<file path="config.mk">
export PLATFORM = ihp-sg13g2
export DESIGN_NAME = synthesijer_fmul32_core
export DESIGN_NICKNAME = d
export VERILOG_FILES = /design/src/rtl/synthesijer_fmul32_core.sv
export SDC_FILE = /design/constraint.sdc
export NUM_CORES = 2
export LEC_CHECK = 0
export BUFFER_PORTS_ARGS = -buffer_cell sg13g2_buf_2
export CAP_MARGIN = 30
export CORE_MARGIN = 30
export CORE_UTILIZATION = 60
export DETAILED_ROUTE_END_ITERATION = 12
export PLACE_DENSITY = 0.77
export RECOVER_POWER = 25
export SETUP_SLACK_MARGIN = 0.05
export SYNTH_ARGS = -nofsm -noshare
export SYNTH_HDL_FRONTEND = slang
export SYNTH_SLANG_ARGS = --single-unit
</file>
<file path="constraint.sdc">
create_clock -name clk -period 5.11 [get_ports clk]
set_clock_uncertainty 0.05 [all_clocks]
set_input_delay 0.7665 -clock clk [delete_from_list [all_inputs] [get_ports clk]]
set_output_delay 0.7665 -clock clk [all_outputs]
set_load 0.005 [all_outputs]
</file>
<file path="src/rtl/synthesijer_fmul32_core.sv">
// Pipelined IEEE-754 binary32 multiplier (flush-to-zero, round-to-nearest-even).
// Define SYNTHESIJER_FMUL32_OUTREG_EN to add one output register stage (latency 4 instead of 3).
module synthesijer_fmul32_core (
  input  logic        clk,
  input  logic        reset,
  input  logic [31:0] s_axis_a_tdata,
  input  logic        s_axis_a_tvalid,
  input  logic [31:0] s_axis_b_tdata,
  input  logic        s_axis_b_tvalid,
  output logic [31:0] m_axis_result_tdata,
  output logic        m_axis_result_tvalid
);
  // Handshake: no tready anywhere. An operand pair is taken on any edge where both
  // tvalids are high, and each product leaves as a single-cycle m_axis_result_tvalid pulse.
  typedef enum logic [1:0] {CLS_NUM, CLS_ZERO, CLS_INF, CLS_NAN} cls_e;

  function automatic cls_e classify(input logic [31:0] x);
    if (x[30:23] == 8'd0)       return CLS_ZERO;
    else if (x[30:23] == 8'hFF) return (x[22:0] != 23'd0) ? CLS_NAN : CLS_INF;
    else                        return CLS_NUM;
  endfunction

  logic accept;
  assign accept = s_axis_a_tvalid & s_axis_b_tvalid;

  // Stage 1: unpack and classify
  cls_e              cls_a, cls_b, cls1_d, cls1_q;
  logic              sign1_d, sign1_q;
  logic signed [9:0] exp1_d, exp1_q;
  logic [23:0]       mant_a1_q, mant_b1_q;
  logic              v1_q;

  always_comb begin
    cls_a   = classify(s_axis_a_tdata);
    cls_b   = classify(s_axis_b_tdata);
    sign1_d = s_axis_a_tdata[31] ^ s_axis_b_tdata[31];
    exp1_d  = {2'b00, s_axis_a_tdata[30:23]} + {2'b00, s_axis_b_tdata[30:23]} - 10'sd127;
    if (cls_a == CLS_NAN || cls_b == CLS_NAN ||
        (cls_a == CLS_INF && cls_b == CLS_ZERO) || (cls_a == CLS_ZERO && cls_b == CLS_INF))
      cls1_d = CLS_NAN;
    else if (cls_a == CLS_INF || cls_b == CLS_INF)
      cls1_d = CLS_INF;
    else if (cls_a == CLS_ZERO || cls_b == CLS_ZERO)
      cls1_d = CLS_ZERO;
    else
      cls1_d = CLS_NUM;
  end

  // Stage 2: mantissa product
  cls_e              cls2_q;
  logic              sign2_q;
  logic signed [9:0] exp2_q;
  logic [47:0]       prod2_d, prod2_q;
  logic              v2_q;

  assign prod2_d = {24'd0, mant_a1_q} * {24'd0, mant_b1_q};

  // Stage 3: normalise and extract guard/sticky
  cls_e              cls3_q;
  logic              sign3_q;
  logic signed [9:0] exp3_d, exp3_q;
  logic [23:0]       mant3_d, mant3_q;
  logic              guard3_d, guard3_q, sticky3_d, sticky3_q;
  logic              v3_q;

  always_comb begin
    if (prod2_q[47]) begin
      mant3_d   = prod2_q[47:24];
      guard3_d  = prod2_q[23];
      sticky3_d = |prod2_q[22:0];
      exp3_d    = exp2_q + 10'sd1;
    end else begin
      mant3_d   = prod2_q[46:23];
      guard3_d  = prod2_q[22];
      sticky3_d = |prod2_q[21:0];
      exp3_d    = exp2_q;
    end
  end

  // Round to nearest even, renormalise on carry-out, then pack or substitute specials
  logic              round_up;
  logic [24:0]       mant_r;
  logic [22:0]       frac_r;
  logic signed [9:0] exp_r;
  logic [31:0]       res_d, tdata_q;
  logic              tvalid_q;

  always_comb begin
    round_up = guard3_q & (sticky3_q | mant3_q[0]);
    mant_r   = {1'b0, mant3_q} + {24'd0, round_up};
    if (mant_r[24]) begin
      frac_r = mant_r[23:1];
      exp_r  = exp3_q + 10'sd1;
    end else begin
      frac_r = mant_r[22:0];
      exp_r  = exp3_q;
    end
    res_d = {sign3_q, 31'd0};
    case (cls3_q)
      CLS_NAN:  res_d = 32'h7FC0_0000;
      CLS_INF:  res_d = {sign3_q, 8'hFF, 23'd0};
      CLS_ZERO: res_d = {sign3_q, 31'd0};
      default: begin
        if (exp_r <= 10'sd0)        res_d = {sign3_q, 31'd0};
        else if (exp_r >= 10'sd255) res_d = {sign3_q, 8'hFF, 23'd0};
        else                        res_d = {sign3_q, exp_r[7:0], frac_r};
      end
    endcase
  end

  // Datapath registers run freely; only the valid chain and visible output carry reset.
  always_ff @(posedge clk) begin
    cls1_q    <= cls1_d;
    sign1_q   <= sign1_d;
    exp1_q    <= exp1_d;
    mant_a1_q <= {1'b1, s_axis_a_tdata[22:0]};
    mant_b1_q <= {1'b1, s_axis_b_tdata[22:0]};
    cls2_q    <= cls1_q;
    sign2_q   <= sign1_q;
    exp2_q    <= exp1_q;
    prod2_q   <= prod2_d;
    cls3_q    <= cls2_q;
    sign3_q   <= sign2_q;
    exp3_q    <= exp3_d;
    mant3_q   <= mant3_d;
    guard3_q  <= guard3_d;
    sticky3_q <= sticky3_d;
  end

  always_ff @(posedge clk) begin
    if (reset) begin
      v1_q     <= 1'b0;
      v2_q     <= 1'b0;
      v3_q     <= 1'b0;
      tvalid_q <= 1'b0;
      tdata_q  <= 32'd0;
    end else begin
      v1_q     <= accept;
      v2_q     <= v1_q;
      v3_q     <= v2_q;
      tvalid_q <= v3_q;
      if (v3_q) tdata_q <= res_d;
    end
  end

`ifdef SYNTHESIJER_FMUL32_OUTREG_EN
  logic [31:0] tdata_o_q;
  logic        tvalid_o_q;

  always_ff @(posedge clk) begin
    if (reset) begin
      tvalid_o_q <= 1'b0;
      tdata_o_q  <= 32'd0;
    end else begin
      tvalid_o_q <= tvalid_q;
      if (tvalid_q) tdata_o_q <= tdata_q;
    end
  end

  assign m_axis_result_tdata  = tdata_o_q;
  assign m_axis_result_tvalid = tvalid_o_q;
`else
  assign m_axis_result_tdata  = tdata_q;
  assign m_axis_result_tvalid = tvalid_q;
`endif
endmodule

</file>
==> reports/metrics.csv <==
stage;metric;value;unit
run_status;status;finished with violations;
run_status;violations;fanout limit;
cells_and_area;finalNetCount;5908;
global_route;grt_pass1_vias;33900;
detailed_routing;drc;0;
yosys;synth_compound_area_share;19.5;%
yosys;ys_ff_latch;195;
sta;drv_fanout;1;
clocking;cts-root-buf;buf_16;
global_route;grt-ovfl-total;0;
die;die_w;383;um
worst_hold_path;min_from;exp1_q[4];
sta;worst_slew_pin_slew;0.595;ns
global_route;grt_pass1_wl;211;mm
cells_and_area;fill_cells;5728;
critical_path;path_max_fanout;8;
place;dp.cells;5673;
die;core_area;103000;sq um
sta;fmax;203;MHz
critical_path;reg2reg_slack;0.18;ns
pwr;p_per_area;319;nW/um^2
detailed_routing;wl_metal2;63.7;mm
detailed_routing;viasPerCell;6.23;
critical_path;endpoint_kind;flip-flop;
yosys;ys.warnings.count;1;
global_route;antenna_found_initial;1;
yosys;syn_area;62400;sq um
place;gp_congestion;0.538;
critical_path;max_stage_delay;0.31;ns
sta;timing.slew.headroom;76.3;%
detailed_routing;drtPass1Iterations;7;
critical_path;cp_top_family;compound AO/OA/AOI/OAI gates;
sta;fin_crit;4.93;ns
pwr;power.total;21.2;mW
clocking;clock-sinks;195;
detailed_routing;dr_total_vias;36400;
pwr;ir_drop;14.2;mV
clocking;htree_levels;5;
clocking;hold_buffers;0;
place;place_hpwl;114;mm
die;dieArea;146000;sq um
detailed_routing;wl_metal3;64.3;mm
die;die_h;383;um
die;ios;101;
critical_path;reg2reg_depth;31;
sta;setup_viol;0;
critical_path;cp.arrival;5.10;ns
critical_path;crit_required;5.28;ns
clocking;clkSlewWorstSetupHoldPaths;0.02;ns
cells_and_area;n_antenna_cell;0;
detailed_routing;wl_metal4;8.16;mm
critical_path;crit_path_start_kind;flip-flop;
die;rows;85;
worst_hold_path;holdPathStages;0;
cells_and_area;final_cells;5841;
pwr;leakage;2620;nW
worst_hold_path;hp-class;reg -> reg;
global_route;grt_max_degree;17;
sta;period_share;96.4;%
die;initial_core_util;60.3;%
yosys;synth_comb_area_leader;simple AND/OR/NAND/NOR gates;
run;drv_cap;0;
detailed_routing;ant_nets;0;
cells_and_area;utilization;64.4;%
yosys;yosys.area_share.simple;30.6;%
clocking;clkLatencyLatePin;0.35;ns
cells_and_area;area_growth;6.85;%
detailed_routing;avgRoutedWirePerCell;23.4;um
detailed_routing;drt-total-wl;137;mm
yosys;synth_area_per_cell;11.5;sq um
detailed_routing;drt_iter0_markers;2342;
place;io_buffers;100;
cells_and_area;drive_gt1_share;4.71;%
critical_path;crit_type;reg -> reg;
yosys;synth.area.mux_share;1.42;%
yosys;synth_cell_types;38;
clocking;cts_tree;built;
critical_path;crit_slowest_cell;or4_1;
critical_path;r2r-start;mant_a1_q[8];
die;nWellTaps;0;
global_route;track_usage;11.6;%
sta;hold_violations;0;
yosys;synthXorXnorAreaFrac;23.7;%
critical_path;crit_buf_inv;4;
critical_path;r2r-end;prod2_q[46];
clocking;cts_buffer_depth;3;
worst_hold_path;hold-path-endpoint;exp2_q[4];
clocking;numCtsBuffers;49;
sta;drv_slew;0;
yosys;ys_seq_area_share;15.3;%
yosys;syn-instance-count;5408;
kinds of logic (layout without fill, tap and decap cells):
family / count (synthesis) / count (layout)
compound gates: 1233 / 1233
xor+xnor: 1021 / 1021
buf+inv: 630 / 869
flops: 195 / 195
mux: 49 / 49
other cells: 1 / 195
simple gates: 2279 / 2279
layout make-up:
type                       count  area (sq um)  share of cell area (%)
inverter                     126           689                    1.03
clock inverter                 3          16.3                  0.0245
timing repair buffer         691          5710                    8.56
clock buffer                  49          2220                    3.33
sequential                   195          9560                    14.3
tie                          195          1420                    2.12
multi-input combinational   4582         47100                    70.6
stage by stage:
stage | area (sq um) | hold WS [ns] | TNS, ns | worst slack (ns)
2_1_floorplan | 63800 | 0.134 | 0 | 0.928
3_3_place_gp | 63400 | 0.134 | 0 | 0.0843
3_5_place_dp | 63400 | 0.134 | -0.135 | -0.0869
4_1_cts | 65600 | 0.140 | 0 | 0.0595
5_1_grt | 66700 | 0.102 | -0.0635 | -0.0565
6_report | 66700 | 0.129 | 0 | 0.182
worst reg2reg max path: cells and delay by family (launching register included):
| kind | cells | stage delay [ns] |
|---|---|---|
| simple gates | 9 | 1.38 |
| flops | 1 | 0.29 |
| xor+xnor | 7 | 0.92 |
| buf+inv | 4 | 0.57 |
| compound gates | 11 | 1.65 |
cell usage after synthesis:
cell / number / area share [%]
nand2_1: 871 / 10
xnor2_1: 750 / 17
o21ai_1: 561 / 8.2
nor2_1: 411 / 4.8
a21oi_1: 360 / 5.2
buf_1: 302 / 3.5
xor2_1: 271 / 6.3
dfrbpq_1: 195 / 15
and2_1: 183 / 2.7
or2_1: 155 / 2.3
a22oi_1: 148 / 2.6
nand3_1: 129 / 1.9
inv_1: 124 / 1.1
nand2b_1: 108 / 1.6
a21o_1: 106 / 2.2
nand4_1: 100 / 1.7
nor2b_1: 85 / 1.2
nor3_1: 77 / 1.1
buf_2: 76 / 1.1
buf_4: 76 / 1.8
a221oi_1: 53 / 1.2
buf_8: 49 / 1.9
mux2_1: 49 / 1.4
nor4_1: 36 / 0.63
nand3b_1: 33 / 0.67
and3_1: 26 / 0.53
or3_1: 24 / 0.49
and4_1: 17 / 0.40
or4_1: 8 / 0.19
nand2_2: 7 / 0.12
a21oi_2: 5 / 0.12
nor3_2: 4 / 0.10
nor4_2: 3 / 0.10
inv_2: 2 / 0.023
and3_2: 1 / 0.020
buf_16: 1 / 0.073
nor2_2: 1 / 0.017
tiehi: 1 / 0.012
worst max-delay path by stage:
stage                  from           to  cells past startpoint
2_1_floorplan  mant_b1_q[6]  prod2_q[43]                     34
3_3_place_gp   mant_b1_q[7]  prod2_q[46]                     31
3_5_place_dp   mant_b1_q[7]  prod2_q[46]                     31
4_1_cts        mant_b1_q[7]  prod2_q[46]                     31
5_1_grt        mant_a1_q[8]  prod2_q[46]                     31
6_report       mant_a1_q[8]  prod2_q[46]                     31
power breakdown:
group	total [mW]	internal [mW]	switching (mW)
Combinational	16.0	7.01	9.01
Clock	1.96	1.39	0.565
Sequential	3.26	3.12	0.146
metal layers:
layer	global-route usage, %	share of wire [%]	vias to the layer above
Metal1	-	-	18700
Metal2	26.5	47	16200
Metal3	20.2	47	1361
Metal4	0.231	6.0	29
Metal5	0.0921	0.30	-
cell usage in the layout (no fill, tap or decap), types with 106 or more instances in the layout:
cell type and instances:
nand2b_1 108, buf_2 149, a22oi_1 148, xor2_1 271, nand3_1 129, tiehi 195
nor2_1 411, a21o_1 106, nand2_1 870, and2_1 183, or2_1 155, inv_1 127
xnor2_1 750, buf_1 509, a21oi_1 352, o21ai_1 561, dfrbpq_1 191
state kept, by name, indices dropped and copies added (netlist names), 2 cells and up:
| signal | flops |
|---|---|
| cls1_q | 2 |
| cls2_q | 2 |
| cls3_q | 2 |
| exp1_q | 10 |
| exp2_q | 10 |
| exp3_q | 10 |
| m_axis_result_tdata | 32 |
| mant3_q | 24 |
| mant_a1_q | 23 |
| mant_b1_q | 23 |
| prod2_q | 48 |
timing repair:
action / 4_1_cts / 5_1_grt
setup endpoints to repair: 2 / 10
pin swaps: 2 / 79
setup buffers: 2 / 114
resized for setup: 0 / 48
cloned: 0 / 0
hold endpoints to repair: 0 / 0
(Power assumes the default switching activity.)
